**src/rtl/fetch_queue_if.sv**
```systemverilog
// fetch_queue_if: memory read bus and decode handshake for fetch_queue.
// master = fetch unit side, slave = memory/decode side.
interface fetch_queue_if #(
   parameter int unsigned XLEN = 32
);
   // memory read port
   logic            request;
   logic            we_re;
   logic [3:0]      mask;
   logic [XLEN-1:0] address_out;
   logic            valid;
   logic [31:0]     instruction_fetch;
   // decode handshake
   logic            instr_valid;
   logic            instr_ready;
   logic [31:0]     instruction;
   logic [XLEN-1:0] instr_pc;

   modport master (
      output request, we_re, mask, address_out,
      input  valid, instruction_fetch,
      output instr_valid, instruction, instr_pc,
      input  instr_ready
   );

   modport slave (
      input  request, we_re, mask, address_out,
      output valid, instruction_fetch,
      input  instr_valid, instruction, instr_pc,
      output instr_ready
   );
endinterface

```
**src/rtl/fetch_queue.sv**
```systemverilog
// fetch_queue: sequential instruction fetch with a DEPTH-entry prefetch queue.
// Issues word reads while (in flight + buffered) < DEPTH, tags in-order
// responses with their PC, and flushes on redirect. Responses belonging to
// requests issued before a redirect are counted in drop_cnt and discarded.
// Optional feature macro: FETCH_ALIGN_CHECK_EN (misaligned redirect halts fetch
// and raises a sticky flag until the next aligned redirect).
module fetch_queue #(
   parameter int unsigned     XLEN     = 32,
   parameter int unsigned     DEPTH    = 4,
   parameter logic [XLEN-1:0] RESET_PC = '0
) (
   input  logic              clk,
   input  logic              rst,
   fetch_queue_if.master     bus,
   input  logic              redirect,
   input  logic [XLEN-1:0]   redirect_address,
   output logic              misaligned
);

   localparam int unsigned AW = $clog2(DEPTH);
   localparam int unsigned CW = AW + 1;
   localparam logic [CW:0] DEPTH_C = (CW + 1)'(DEPTH);

   logic [XLEN-1:0] pc;
   logic [XLEN-1:0] resp_pc;
   logic [CW-1:0]   inflight;
   logic [CW-1:0]   drop_cnt;
   logic [CW-1:0]   count;
   logic [AW-1:0]   rd_ptr;
   logic [AW-1:0]   wr_ptr;
   logic [XLEN-1:0] pc_mem   [DEPTH];
   logic [31:0]     data_mem [DEPTH];

   logic [CW:0]     occupancy;
   logic            resp;
   logic            drop;
   logic            push;
   logic            pop;
   logic            issue;
   logic            halt;
   logic [XLEN-1:0] target;

`ifdef FETCH_ALIGN_CHECK_EN
   logic misaligned_q;

   assign target     = redirect_address;
   assign halt       = misaligned_q;
   assign misaligned = misaligned_q;

   // sticky flag: set by a misaligned redirect, cleared by an aligned one
   always_ff @(posedge clk or negedge rst) begin
      if (!rst) begin
         misaligned_q <= 1'b0;
      end else if (redirect) begin
         misaligned_q <= (redirect_address[1:0] != 2'b00);
      end
   end
`else
   assign target     = {redirect_address[XLEN-1:2], 2'b00};
   assign halt       = 1'b0;
   assign misaligned = 1'b0;
`endif

   // per-cycle events; a response seen with nothing in flight is ignored
   always_comb begin
      occupancy = {1'b0, inflight} + {1'b0, count};
      resp      = bus.valid && (inflight != '0);
      drop      = resp && (drop_cnt != '0);
      push      = resp && !drop && !redirect;
      pop       = (count != '0) && bus.instr_ready && !redirect;
      issue     = rst && !redirect && !halt && (occupancy < DEPTH_C);
   end

   assign bus.request     = issue;
   assign bus.we_re       = 1'b0;
   assign bus.mask        = 4'b1111;
   assign bus.address_out = pc;
   assign bus.instr_valid = (count != '0);
   assign bus.instruction = data_mem[rd_ptr];
   assign bus.instr_pc    = pc_mem[rd_ptr];

   // control state: PCs, counters, pointers; redirect overrides issue/push/pop
   always_ff @(posedge clk or negedge rst) begin
      if (!rst) begin
         pc       <= RESET_PC;
         resp_pc  <= RESET_PC;
         inflight <= '0;
         drop_cnt <= '0;
         count    <= '0;
         rd_ptr   <= '0;
         wr_ptr   <= '0;
      end else if (redirect) begin
         // everything still outstanding after this cycle's response is stale
         pc       <= target;
         resp_pc  <= target;
         inflight <= inflight - CW'(resp);
         drop_cnt <= drop_cnt + inflight - CW'(resp);
         count    <= '0;
         rd_ptr   <= '0;
         wr_ptr   <= '0;
      end else begin
         if (issue) begin
            pc <= pc + XLEN'(4);
         end
         inflight <= inflight + CW'(issue) - CW'(resp);
         if (drop) begin
            drop_cnt <= drop_cnt - CW'(1);
         end
         if (push) begin
            resp_pc <= resp_pc + XLEN'(4);
            wr_ptr  <= wr_ptr + AW'(1);
         end
         if (pop) begin
            rd_ptr <= rd_ptr + AW'(1);
         end
         count <= count + CW'(push) - CW'(pop);
      end
   end

   // queue storage: {pc, instruction} written at the tail on each live response
   always_ff @(posedge clk or negedge rst) begin
      if (!rst) begin
         for (int unsigned i = 0; i < DEPTH; i++) begin
            pc_mem[i]   <= '0;
            data_mem[i] <= '0;
         end
      end else if (push) begin
         pc_mem[wr_ptr]   <= resp_pc;
         data_mem[wr_ptr] <= bus.instruction_fetch;
      end
   end

endmodule

```
**src/flat_wrapper.sv**
```systemverilog
// flat-port wrapper written by rule: the top's interface ports become plain ports
module fetch_queue_flat 
#(
   parameter int unsigned     XLEN     = 32,
   parameter int unsigned     DEPTH    = 4,
   parameter logic [XLEN-1:0] RESET_PC = '0
)
  (clk, rst, redirect, redirect_address, misaligned, bus_request, bus_we_re, bus_mask, bus_address_out, bus_valid, bus_instruction_fetch, bus_instr_valid, bus_instruction, bus_instr_pc, bus_instr_ready);
  fetch_queue_if #(.XLEN(XLEN)) bus_i ();
  input  logic clk;
  input  logic rst;
  input  logic redirect;
  input  logic [XLEN-1:0] redirect_address;
  output logic misaligned;
  output wire logic [$bits(bus_i.request)-1:0] bus_request;
  output wire logic [$bits(bus_i.we_re)-1:0] bus_we_re;
  output wire logic [$bits(bus_i.mask)-1:0] bus_mask;
  output wire logic [$bits(bus_i.address_out)-1:0] bus_address_out;
  input wire logic [$bits(bus_i.valid)-1:0] bus_valid;
  input wire logic [$bits(bus_i.instruction_fetch)-1:0] bus_instruction_fetch;
  output wire logic [$bits(bus_i.instr_valid)-1:0] bus_instr_valid;
  output wire logic [$bits(bus_i.instruction)-1:0] bus_instruction;
  output wire logic [$bits(bus_i.instr_pc)-1:0] bus_instr_pc;
  input wire logic [$bits(bus_i.instr_ready)-1:0] bus_instr_ready;
  assign bus_request = bus_i.request;
  assign bus_we_re = bus_i.we_re;
  assign bus_mask = bus_i.mask;
  assign bus_address_out = bus_i.address_out;
  assign bus_i.valid = bus_valid;
  assign bus_i.instruction_fetch = bus_instruction_fetch;
  assign bus_instr_valid = bus_i.instr_valid;
  assign bus_instruction = bus_i.instruction;
  assign bus_instr_pc = bus_i.instr_pc;
  assign bus_i.instr_ready = bus_instr_ready;
  fetch_queue #(.XLEN(XLEN), .DEPTH(DEPTH), .RESET_PC(RESET_PC)) u_core (.clk(clk), .rst(rst), .bus(bus_i), .redirect(redirect), .redirect_address(redirect_address), .misaligned(misaligned));
endmodule
```
**config.mk**
```make
export PLATFORM = ihp-sg13g2
export DESIGN_NAME = fetch_queue_flat
export DESIGN_NICKNAME = d
export VERILOG_FILES = /design/src/rtl/fetch_queue_if.sv /design/src/rtl/fetch_queue.sv /design/src/flat_wrapper.sv
export SDC_FILE = /design/constraint.sdc
export NUM_CORES = 1
export LEC_CHECK = 0
export BUFFER_PORTS_ARGS = -buffer_cell sg13g2_buf_1
export CAP_MARGIN = 5
export CORE_MARGIN = 20
export CORE_UTILIZATION = 56
export DETAILED_ROUTE_END_ITERATION = 12
export PLACE_DENSITY = 0.91
export SYNTH_ARGS = -nofsm -noshare
export SYNTH_HDL_FRONTEND = slang
export SYNTH_SLANG_ARGS = --single-unit
export TNS_END_PERCENT = 50
```
**constraint.sdc**
```tcl
create_clock -name clk -period 2.1 [get_ports clk]
set_input_delay 0.315 -clock clk [delete_from_list [all_inputs] [get_ports clk]]
set_output_delay 0.315 -clock clk [all_outputs]
set_load 0.02 [all_outputs]
```
# Word-level counts from Yosys, hierarchy flattened
# Index checks and enable logic that the tools add are counted.
# word_totals
regBits	333
out_inout_bits	104
elab_cells	74
# classes
n_addsub	13
magnitude_cmp	4
muxes	22
bitwise	2
n_reduce_logical	18
# ops
cell	count
32-bit 2-to-1 mux	9
128-bit bitwise mux	2
32-bit binary-select mux with 2-bit select	2
32-bit by 3-bit adder with 32-bit output (second input constant)	2
32-bit demux with 2-bit select	1
3-bit 2-to-1 mux	4
3-bit by 1-bit subtractor with 3-bit output	4
1-bit logical AND	9
3-bit nonzero test	3
2-bit 2-to-1 mux	4
2-bit nonzero test	4
3-bit by 1-bit adder with 3-bit output	2
3-bit greater-or-equal comparator (second input constant)	2
2-bit NOT with 3-bit output	2
2-bit by 1-bit adder with 2-bit output (second input constant)	2
3-bit by 3-bit adder with 4-bit output	1
4-bit by 3-bit < comparator with 1-bit output (second input constant)	1
3-bit adder	1
3-bit by 1-bit < comparator with 1-bit output (second input constant)	1
3-bit by 1-bit subtractor with 3-bit output (second input constant)	1
1-bit zero test	2

# Longest topological paths before layout
# Gate-level depths: netlist of the first run.
# depth
word_depth	9
ltp_mapped	9

# Worst setup path after synthesis of the first run
# Ideal clock, no wire load.
# synth_timing
kind	register to register
start	reg u_core.pc[2] (netlist: u_core.bus.address_out[2])
end	reg u_core.pc[31] (netlist: u_core.bus.address_out[31])
setup_ps	122
t_arrival_ps	1311
required_time_ps	1978
path_slack_ps	667
path_stages_with_launch	10
n_path_buf	4
period_less_slack_ps	1433
path_cell_list	dfrbpq_1 -> buf_8 -> nand4_1 -> buf_2 -> or2_1 -> buf_4 -> or4_1 -> buf_1 -> nor3_1 -> mux2_1
# synth_via
elab_chain_len	3
# synth_rtl
item	line_no	source
start, declared	fetch_queue.sv:24	logic [XLEN-1:0] pc;
start signal, assigned	fetch_queue.sv:94	pc <= target;
start signal, assigned	fetch_queue.sv:103	pc <= pc + XLEN'(4);
32-bit by 3-bit adder with 32-bit output	fetch_queue.sv:103	
32-bit 2-to-1 mux	fetch_queue.sv:102	if (issue) begin
32-bit 2-to-1 mux	fetch_queue.sv:92	end else if (redirect) begin
# Every way passes these cells. The select of a mux whose other input is x is not followed.
# A chain may end at the register's enable or synchronous reset.

# Final worst setup path of the first run
# layout_timing
start	reg u_core.rd_ptr[0]
end	out bus_instruction[24]
# layout_via
elab_chain_len	4
# layout_rtl
item	line_no	source
start, declared	fetch_queue.sv:29	logic [AW-1:0] rd_ptr;
start signal, assigned	fetch_queue.sv:114	rd_ptr <= rd_ptr + AW'(1);
2-bit NOT with 3-bit output (implied by the code)	fetch_queue.sv:79	assign bus.instruction = data_mem[rd_ptr];
32-bit binary-select mux with 2-bit select	fetch_queue.sv:79	
32-bit 2-to-1 mux (implied by the code) (2 in series)	fetch_queue.sv:79	
end, declared	flat_wrapper.sv:22	output wire logic [$bits(bus_i.instruction)-1:0] bus_instruction;
# Every way passes these cells. The select of a mux whose other input is x is not followed.

==> results by group, run 1 <==
Synth
  • Most frequent cell after synthesis: dfrbpq_1
  • Synth Warn #: 1
  • Ranking of synthesized cells by area: dfrbpq_1 55%, mux2_1 16%, mux4_1 8.2%
  • Distinct cells, synth: 40
  • Flops & latches, synth: 321
  • Post-synth top cells: 321 x dfrbpq_1, 247 x mux2_1, 69 x o21ai_1
  • Compound-cell area share of the yosys netlist: 3.79%
  • Synthesized area: 28800 µm²
  • Ys flop type: dfrbpq_1
  • Mapped Cells: 1194
  • Syn avg cell area: 24.2 µm²
  • Simple-gate share of the synthesized area: 8.49%
  • Largest family of logic cells by synthesized area: multiplexers
  • Sequential-to-total area share from yosys stat: 54.5%
  • Yosys top cell area share: 54.5%
  • Synth area leader: dfrbpq_1
  • Multiplexer share of the synthesized area: 23.9%
  • Post-synthesis xor/xnor area fraction: 1.91%

Clock network
  • Setup bufs post-CTS: 0
  • Clk sinks: 321
  • CTS tree: done
  • CTS Buffer Depth: 3
  • Worst skew pair latency: 0.32 ns
  • Post-CTS Resized: 0
  • Clk slew on worst S/H paths: 0.03 ns
  • Cts bufs inserted: 50
  • Hold buffers post-CTS: 0
  • Htree depth: 3
  • Clock root cell: buf_8

Die
  • DIE HEIGHT: 267 µm
  • Initial core utilization: 57.1%
  • Ports: 173
  • Die ar.: 71300 µm²
  • Die width: 267 µm
  • Core area: 50500 µm²
  • Tapcell count: 0
  • Rows: 59

Setup path
  • CP max stage cell: buf_1
  • Worst Path Max Fanout: 8
  • Critical path buffers and inverters: 2
  • Worst path depth: 3
  • CP max stage delay: 0.42 ns
  • Critical Path AT: 1.58 ns
  • Setup crit start kind: flip-flop
  • CP dominant cell by count: buf_1
  • Sequence of cells on the critical path: buf_1 > mux4_1 > buf_1
  • CP endpoint kind: primary output
  • Crit path max-delay family: buffers and inverters
  • R2r worst-path depth: 7
  • Kind of critical path: reg2out
  • Worst EP required: 1.78 ns

STA
  • Clk_skew: 0.00924 ns
  • Fin worst setup slack: 0.207 ns
  • Setup TNS after final layout: 0 ns
  • Fin crit period: 1.89 ns
  • Final Hold Vio Count: 0
  • Final setup vio count: 0
  • Max Fclk: 0.528 GHz
  • Crit share post-route: 90.1%
  • Final Max Slew Viols: 0
  • Max-fanout violation count: 0
  • Least-Margin Pin Slew: 0.426 ns
  • Slew headroom: 83.0%
  • Unrepaired setup endpoints after global routing: no

Pwr
  • Leakage power: 1420 nW
  • Pwr Total: 19.0 mW
  • Worst VDD drop: 5.35 mV
  • Pwr dens: 595 nW/µm²

Place
  • Post-DP HPWL: 40600 µm
  • RD Place Congestion: 0.554
  • # placed instances: 1410
  • I/O Buffers: 160
  • Placed Area: 29500 µm²
  • DP Worst Slack: 0.229 ns

Routing
  • Routed wl Metal4: 1330 µm
  • Vias: 10400
  • Drc violations: 0
  • Wire length on Metal3: 23200 µm
  • DR WL/cell: 36.4 µm
  • Iter 0 DRT Violations: 632
  • Vias per cell: 7.07
  • TritonRoute pass-1 iters: 5
  • Metal2 Wirelength: 28900 µm
  • Detail Route Antenna Nets: 0
  • Final WL: 53500 µm

Global route
  • Gr usage total: 9.70%
  • Total gr overflow: 0
  • Number of global-route vias before repair: 11100
  • Initial antenna violation count: 0
  • Pin count of the biggest net entering global routing: 9
  • First-pass GRT wire length: 82800 µm

Worst hold path
  • Worst Hold Class: in2reg
  • Hold Path Depth: 3

Finish
  • Final non-filler cell total: 1469
  • Ant. Diodes: 0
  • Layout area overhead: 10.6%
  • Layout cell share with drive strength beyond 1: 6.26%
  • NumNets Final: 1531
  • Fin area: 31900 µm²
  • Layout filler cell count: 2209

Outcome
  • Outcome: complete, no violations

Run
  • Max_cap viols: 0
-- flip-flops by register name, indices dropped and copies added (netlist names) --
register and cells:
u_core.pc_mem 120, u_core.resp_pc 30, u_core.inflight 3, u_core.wr_ptr 2
u_core.rd_ptr 2, u_core.drop_cnt 3, u_core.count 3, u_core.data_mem 128
u_core.bus.address_out 30
-- report_power, final --
part	total (mW)	switching (mW)	internal, mW
clock	5.51	1.82	3.68
combinational	3.11	1.53	1.58
sequential	10.3	0.539	9.81
total	19.0	3.89	15.1
-- placed cells by master, fill, tap and decap left out, types with 9 or more instances in the layout --
master,instances
dfrbpq_1,321
buf_1,312
mux2_1,247
o21ai_1,69
nand2_1,66
mux4_1,62
buf_16,49
nand3_1,41
nand4_1,41
xor2_1,30
inv_1,24
a21oi_1,22
nor2_1,20
buf_2,17
buf_8,12
nor3_1,11
nor2b_1,11
nor4_1,11
and2_1,11
a22oi_1,10
nand3b_1,9
-- path summary, 6_finish.rpt --
check | from | slack (ns) | to
min in group asynchronous | rst | 0.52 | u_core.pc_mem[118]
worst max register to register | u_core.resp_pc[4] | 0.44 | u_core.resp_pc[31]
max in group asynchronous | rst | 0.61 | u_core.data_mem[100]
worst min-delay path | redirect_address[4] | 0.19 | u_core.resp_pc[4]
worst min register to register | u_core.pc_mem[86] | 0.29 | u_core.pc_mem[86]
worst max-delay path | u_core.rd_ptr[0] | 0.21 | bus_instruction[24]
-- kinds of logic (layout without fill, tap and decap cells) --
logic type	after synthesis	after routing
other	2	10
muxes	312	312
buffers and inverters	151	418
xor gates and xnor gates	38	38
DFF	321	321
and+or+nand+nor	257	257
AOI/OAI and AO/OA	113	113
-- routing by layer --
metal,track usage (%),part of all wire (%)
Metal2,24.9,54
Metal4,0.0482,2.5
Metal3,14.9,43
Metal5,0.0191,0.095
-- worst register-to-register path, stage by stage, from the launching register on --
cell,delay (ns)
dfrbpq_1,0.29
nand3_1,0.19
nor4_1,0.19
buf_1,0.20
buf_1,0.21
nand3_1,0.17
o21ai_1,0.14
nand3_1,0.12
-- per-stage QoR --
| stage | utilization (%) | hold WS [ns] |
|---|---|---|
| finish | 63.1 | 0.190 |
| global route | 63.1 | 0.167 |
| detailed placement | 58.3 | 0.282 |
| global placement | 58.3 | 0.271 |
| floorplan | - | 0.262 |
| CTS | 63.1 | 0.170 |
-- layout make-up --
type                            count  area, µm²  share of cell area (%)
Tie cell                           10       72.6                   0.228
Sequential cell                   321      15700                    49.3
Inverter                           24        132                   0.415
Clock inverter                      1       5.44                  0.0171
Multi-Input combinational cell    720      11000                    34.5
Timing Repair Buffer              335       2530                    7.94
Clock buffer                       58       2430                    7.63
Power figures use the tool's default switching activity.
==> run 2: changes to the inputs <==
- CORE_ASPECT_RATIO: not set -> 0.5
- CORE_MARGIN: 20 -> not set
- CORE_UTILIZATION: 56 -> 63
- PLACE_DENSITY: 0.91 -> 0.95
==> results by group, run 2 (same netlist as run 1, synthesis figures left out) <==
Clock network
  • Clk sinks: 321
  • Clk slew on worst S/H paths: 0.03 ns
  • Clock root cell: buf_16
  • Cts bufs inserted: 50
  • CTS Buffer Depth: 3
  • Setup bufs post-CTS: 0
  • Post-CTS Resized: 0
  • CTS tree: done
  • Hold buffers post-CTS: 0
  • Worst skew pair latency: 0.28 ns
  • Htree depth: 3

Worst hold path
  • Worst hold start: redirect_address[4]
  • WHS Endpoint: u_core.resp_pc[4]
  • Hold Path Depth: 3
  • Worst Hold Class: in2reg

Setup path
  • Crit path from: u_core.inflight[1]
  • Worst Path Max Fanout: 8
  • Worst EP required: 2.25 ns
  • R2r worst-path depth: 8
  • CP dominant cell by count: buf_1
  • Reg2Reg Setup Slack: 0.17 ns
  • CP endpoint kind: flip-flop
  • Reg2reg end: u_core.data_mem[13]
  • Setup crit start kind: flip-flop
  • Kind of critical path: reg2reg
  • Critical Path AT: 2.07 ns
  • CP max stage delay: 0.27 ns
  • Sequence of cells on the critical path: buf_1 > nor3_2 > nor4_2 > buf_1 > nand3_1 > buf_4 > buf_2 > mux2_1
  • R2r startpoint: u_core.inflight[1]
  • CP max stage cell: nor4_2

Routing
  • Drc violations: 0
  • DR WL/cell: 42.6 µm
  • Detail Route Antenna Nets: 0
  • TritonRoute pass-1 iters: 5
  • Vias: 11700
  • Vias per cell: 7.97
  • Iter 0 DRT Violations: 1298
  • Final WL: 62700 µm

Die
  • Core area: 44500 µm²
  • Die ar.: 62900 µm²
  • Initial core utilization: 64.8%
  • Rows: 39
  • DIE HEIGHT: 186 µm
  • Ports: 173
  • Tapcell count: 0
  • Die width: 338 µm

Place
  • DP Worst Slack: 0.219 ns
  • # placed instances: 1413
  • I/O Buffers: 160
  • Post-DP HPWL: 41600 µm
  • RD Place Congestion: 0.511
  • Placed Area: 29500 µm²

Finish
  • Final non-filler cell total: 1472
  • Commonest cells after routing, fill and taps aside: 321 x dfrbpq_1, 318 x buf_1, 247 x mux2_1
  • Fin area: 32100 µm²
  • Commonest non-fill, non-tap cell in the layout: dfrbpq_1
  • Ant. Diodes: 0
  • NumNets Final: 1534
  • Largest registers: u_core.data_mem (128), u_core.pc_mem (120)
  • Layout area overhead: 11.4%
  • Max FFs per register: 128
  • Largest reg by FF count: u_core.data_mem
  • Layout cell share with drive strength beyond 1: 6.05%

STA
  • Max Fclk: 0.519 GHz
  • Setup TNS after final layout: 0 ns
  • Slew headroom: 82.3%
  • Final Hold Vio Count: 0
  • Crit share post-route: 91.7%
  • Fin crit period: 1.93 ns
  • Fin worst setup slack: 0.173 ns
  • Final setup vio count: 0
  • Max-fanout violation count: 0
  • Clk_skew: 0.0117 ns
  • Least-Margin Pin Slew: 0.444 ns
  • Final Max Slew Viols: 0
  • Unrepaired setup endpoints after global routing: no

Global route
  • Pin count of the biggest net entering global routing: 9
  • First-pass GRT wire length: 93800 µm
  • Initial antenna violation count: 0
  • Number of global-route vias before repair: 11700
  • Total gr overflow: 0
  • Gr usage total: 12.8%

Pwr
  • Leakage power: 1070 nW
  • Worst VDD drop: 4.96 mV
  • Pwr dens: 610 nW/µm²

Run
  • Max_cap viols: 0

Outcome
  • Outcome: complete, no violations
==> run 2: cell type report <==
| type | count | area (µm²) |
|---|---|---|
| clock buffer | 58 | 2630 |
| timing repair buffer | 338 | 2550 |
| fill | 1553 | 12400 |
| multi-input combinational | 720 | 11000 |
| tie | 10 | 72.6 |
| clock inverter | 1 | 5.44 |
| inverter | 24 | 132 |
| sequential | 321 | 15700 |
==> run 2: layer usage <==
metal	up-vias	wire [µm]	GRT usage (%)
Metal3	770	24600	17.8
Metal5	-	94	0.0383
Metal4	14	5350	1.72
Metal2	5776	32600	33.8
Metal1	5179	-	-
==> run 2: how the worst max path moves through the flow <==
stage,to,slack (ns),depth (start not counted)
after detailed placement,u_core.pc_mem[14],0.22,6
after global routing,u_core.data_mem[13],0.12,8
after global placement,u_core.data_mem[114],0.31,8
after floorplan,u_core.bus.address_out[31],0.67,9
after CTS,bus_instr_pc[25],0.19,4
final,u_core.data_mem[13],0.17,8
==> run 2: worst max-delay path: cells and delay by family (launching register included) <==
family | cells | cell delay, ns
flip-flops | 1 | 0.20
buffers and inverters | 4 | 0.76
AND/OR/NAND/NOR | 3 | 0.65
multiplexers | 1 | 0.18
==> run 2: through the flow <==
stage | hold WS (ns) | utilization, % | total power [mW]
after global placement | 0.271 | 66.2 | 13.3
after detailed placement | 0.286 | 66.2 | 13.5
final | 0.239 | 72.1 | 19.6
after CTS | 0.191 | 72.1 | 19.6
after global routing | 0.210 | 72.1 | 20.1
after floorplan | 0.262 | - | 12.5
==> run 2: report_power, final <==
| group | internal [mW] | switching, mW |
|---|---|---|
| combinational | 1.58 | 1.66 |
| sequential | 9.81 | 0.602 |
| clock | 4.01 | 1.94 |
| total | 15.4 | 4.20 |
==> run 3: changes to the inputs <==
- MAX_ROUTING_LAYER: not set -> Metal4
==> results by group, run 3 (same netlist as run 1, synthesis figures left out) <==
Outcome
  • Outcome: complete, no violations

Setup path
  • Worst EP required: 1.78 ns
  • Worst Path Max Fanout: 8
  • CP endpoint kind: primary output
  • Kind of critical path: reg2out
  • Critical Path AT: 1.60 ns
  • Setup crit start kind: flip-flop

Place
  • Post-DP HPWL: 41600 µm
  • RD Place Congestion: 0.634
  • I/O Buffers: 160
  • Placed Area: 29500 µm²

Global route
  • Metal4 global-route usage: 1.80%
  • Total gr overflow: 0
  • Pin count of the biggest net entering global routing: 9
  • Gr usage total: 17.8%
  • Metal2 usage: 33.6%
  • Initial antenna violation count: 0
  • First-pass GRT wire length: 94100 µm
  • Number of global-route vias before repair: 11800
  • Metal3 Use GR: 17.9%
  • Global route hottest layer: Metal2

Finish
  • Layout cell share with drive strength beyond 1: 6.05%
  • Fin area: 32100 µm²
  • Max FFs per register: 128
  • Ant. Diodes: 0
  • Layout filler cell count: 1553
  • Largest reg by FF count: u_core.data_mem
  • Layout area overhead: 11.4%
  • NumNets Final: 1534
  • Largest registers: u_core.data_mem (128), u_core.pc_mem (120)
  • Commonest non-fill, non-tap cell in the layout: dfrbpq_1
  • Multi-input gate area: 11000 µm²
  • Commonest cells after routing, fill and taps aside: 321 x dfrbpq_1, 318 x buf_1, 247 x mux2_1
  • Register area: 15700 µm²

STA
  • Least-Margin Pin Slew: 0.446 ns
  • Slew headroom: 82.2%
  • Fin crit period: 1.91 ns
  • Setup TNS after final layout: 0 ns
  • Max-fanout violation count: 0
  • Worst hold slack: 0.239 ns
  • Unrepaired setup endpoints after global routing: no
  • Clk_skew: 0.0102 ns
  • Final setup vio count: 0
  • Crit share post-route: 91.0%
  • Max Fclk: 0.523 GHz
  • Final Max Slew Viols: 0
  • Final Hold Vio Count: 0

Clock network
  • Hold buffers post-CTS: 0
  • Cts bufs inserted: 50
  • Worst skew pair latency: 0.27 ns
  • Clock root cell: buf_16
  • Clk slew on worst S/H paths: 0.03 ns
  • CTS tree: done
  • CTS Buffer Depth: 3
  • Htree depth: 3
  • Setup bufs post-CTS: 0
  • Clk sinks: 321
  • Post-CTS Resized: 0

Die
  • Initial core utilization: 64.8%
  • Tapcell count: 0
  • Die width: 338 µm
  • Ports: 173
  • Rows: 39
  • DIE HEIGHT: 186 µm
  • Core area: 44500 µm²
  • Die ar.: 62900 µm²

Pwr
  • Worst VDD drop: 4.95 mV
  • Pwr dens: 611 nW/µm²
  • Leakage power: 1070 nW

Run
  • Max_cap viols: 0

Routing
  • Drc violations: 0
  • TritonRoute pass-1 iters: 5
  • Detail Route Antenna Nets: 0
  • Iter 0 DRT Violations: 1204
  • DR WL/cell: 42.5 µm
  • Final WL: 62600 µm
  • Vias: 11700
  • Vias per cell: 7.94

Worst hold path
  • Worst Hold Class: in2reg
[run 3: path summary, 6_finish.rpt]
| path | start | end | slack (ns) | cells past startpoint |
|---|---|---|---|---|
| worst max-delay path | u_core.rd_ptr[0] | bus_instr_pc[22] | 0.19 | 4 |
| worst min-delay path | redirect_address[4] | u_core.resp_pc[4] | 0.24 | 3 |
| worst max register to register | u_core.inflight[1] | u_core.pc_mem[27] | 0.20 | 8 |
| worst min register to register | u_core.data_mem[11] | u_core.data_mem[11] | 0.31 | 1 |
| max in group asynchronous | rst | u_core.pc_mem[14] | 0.42 | 6 |
| min in group asynchronous | rst | u_core.bus.address_out[11] | 0.34 | 1 |
[run 3: cell type report]
type / count / area share, %
Clock buffer: 58 / 8.19
Clock inverter: 1 / 0.0170
Inverter: 24 / 0.412
Multi-Input combinational cell: 720 / 34.2
Sequential cell: 321 / 49.0
Tie cell: 10 / 0.226
Timing Repair Buffer: 338 / 7.93
[run 3: layer usage]
| layer | wire length (µm) | up-vias |
|---|---|---|
| Metal2 | 32500 | 5717 |
| Metal3 | 24800 | 786 |
| Metal1 | - | 5190 |
| Metal4 | 5370 | 0 |
| Metal5 | 0 | - |
[run 3: per-stage QoR]
step                power (mW)  util, %  cells  setup WS [ns]
floorplan                 12.5        -   1202          0.667
detailed placement        13.5     66.2   1413          0.219
global route              20.1     72.1   1472          0.117
global placement          13.3     66.2   1413          0.308
CTS                       19.6     72.1   1472          0.189
finish                    19.6     72.1   1472          0.189
[run 3: critical path: stages, from the launching register on]
cell and delay [ns]:
dfrbpq_1 0.33, buf_4 0.23, buf_2 0.25, mux4_1 0.36
buf_1 0.14
[run 3: where the power goes]
part	total (mW)	internal (mW)	switching, mW
Combinational	3.24	1.58	1.66
Sequential	10.4	9.81	0.607
Clock	5.95	4.01	1.93
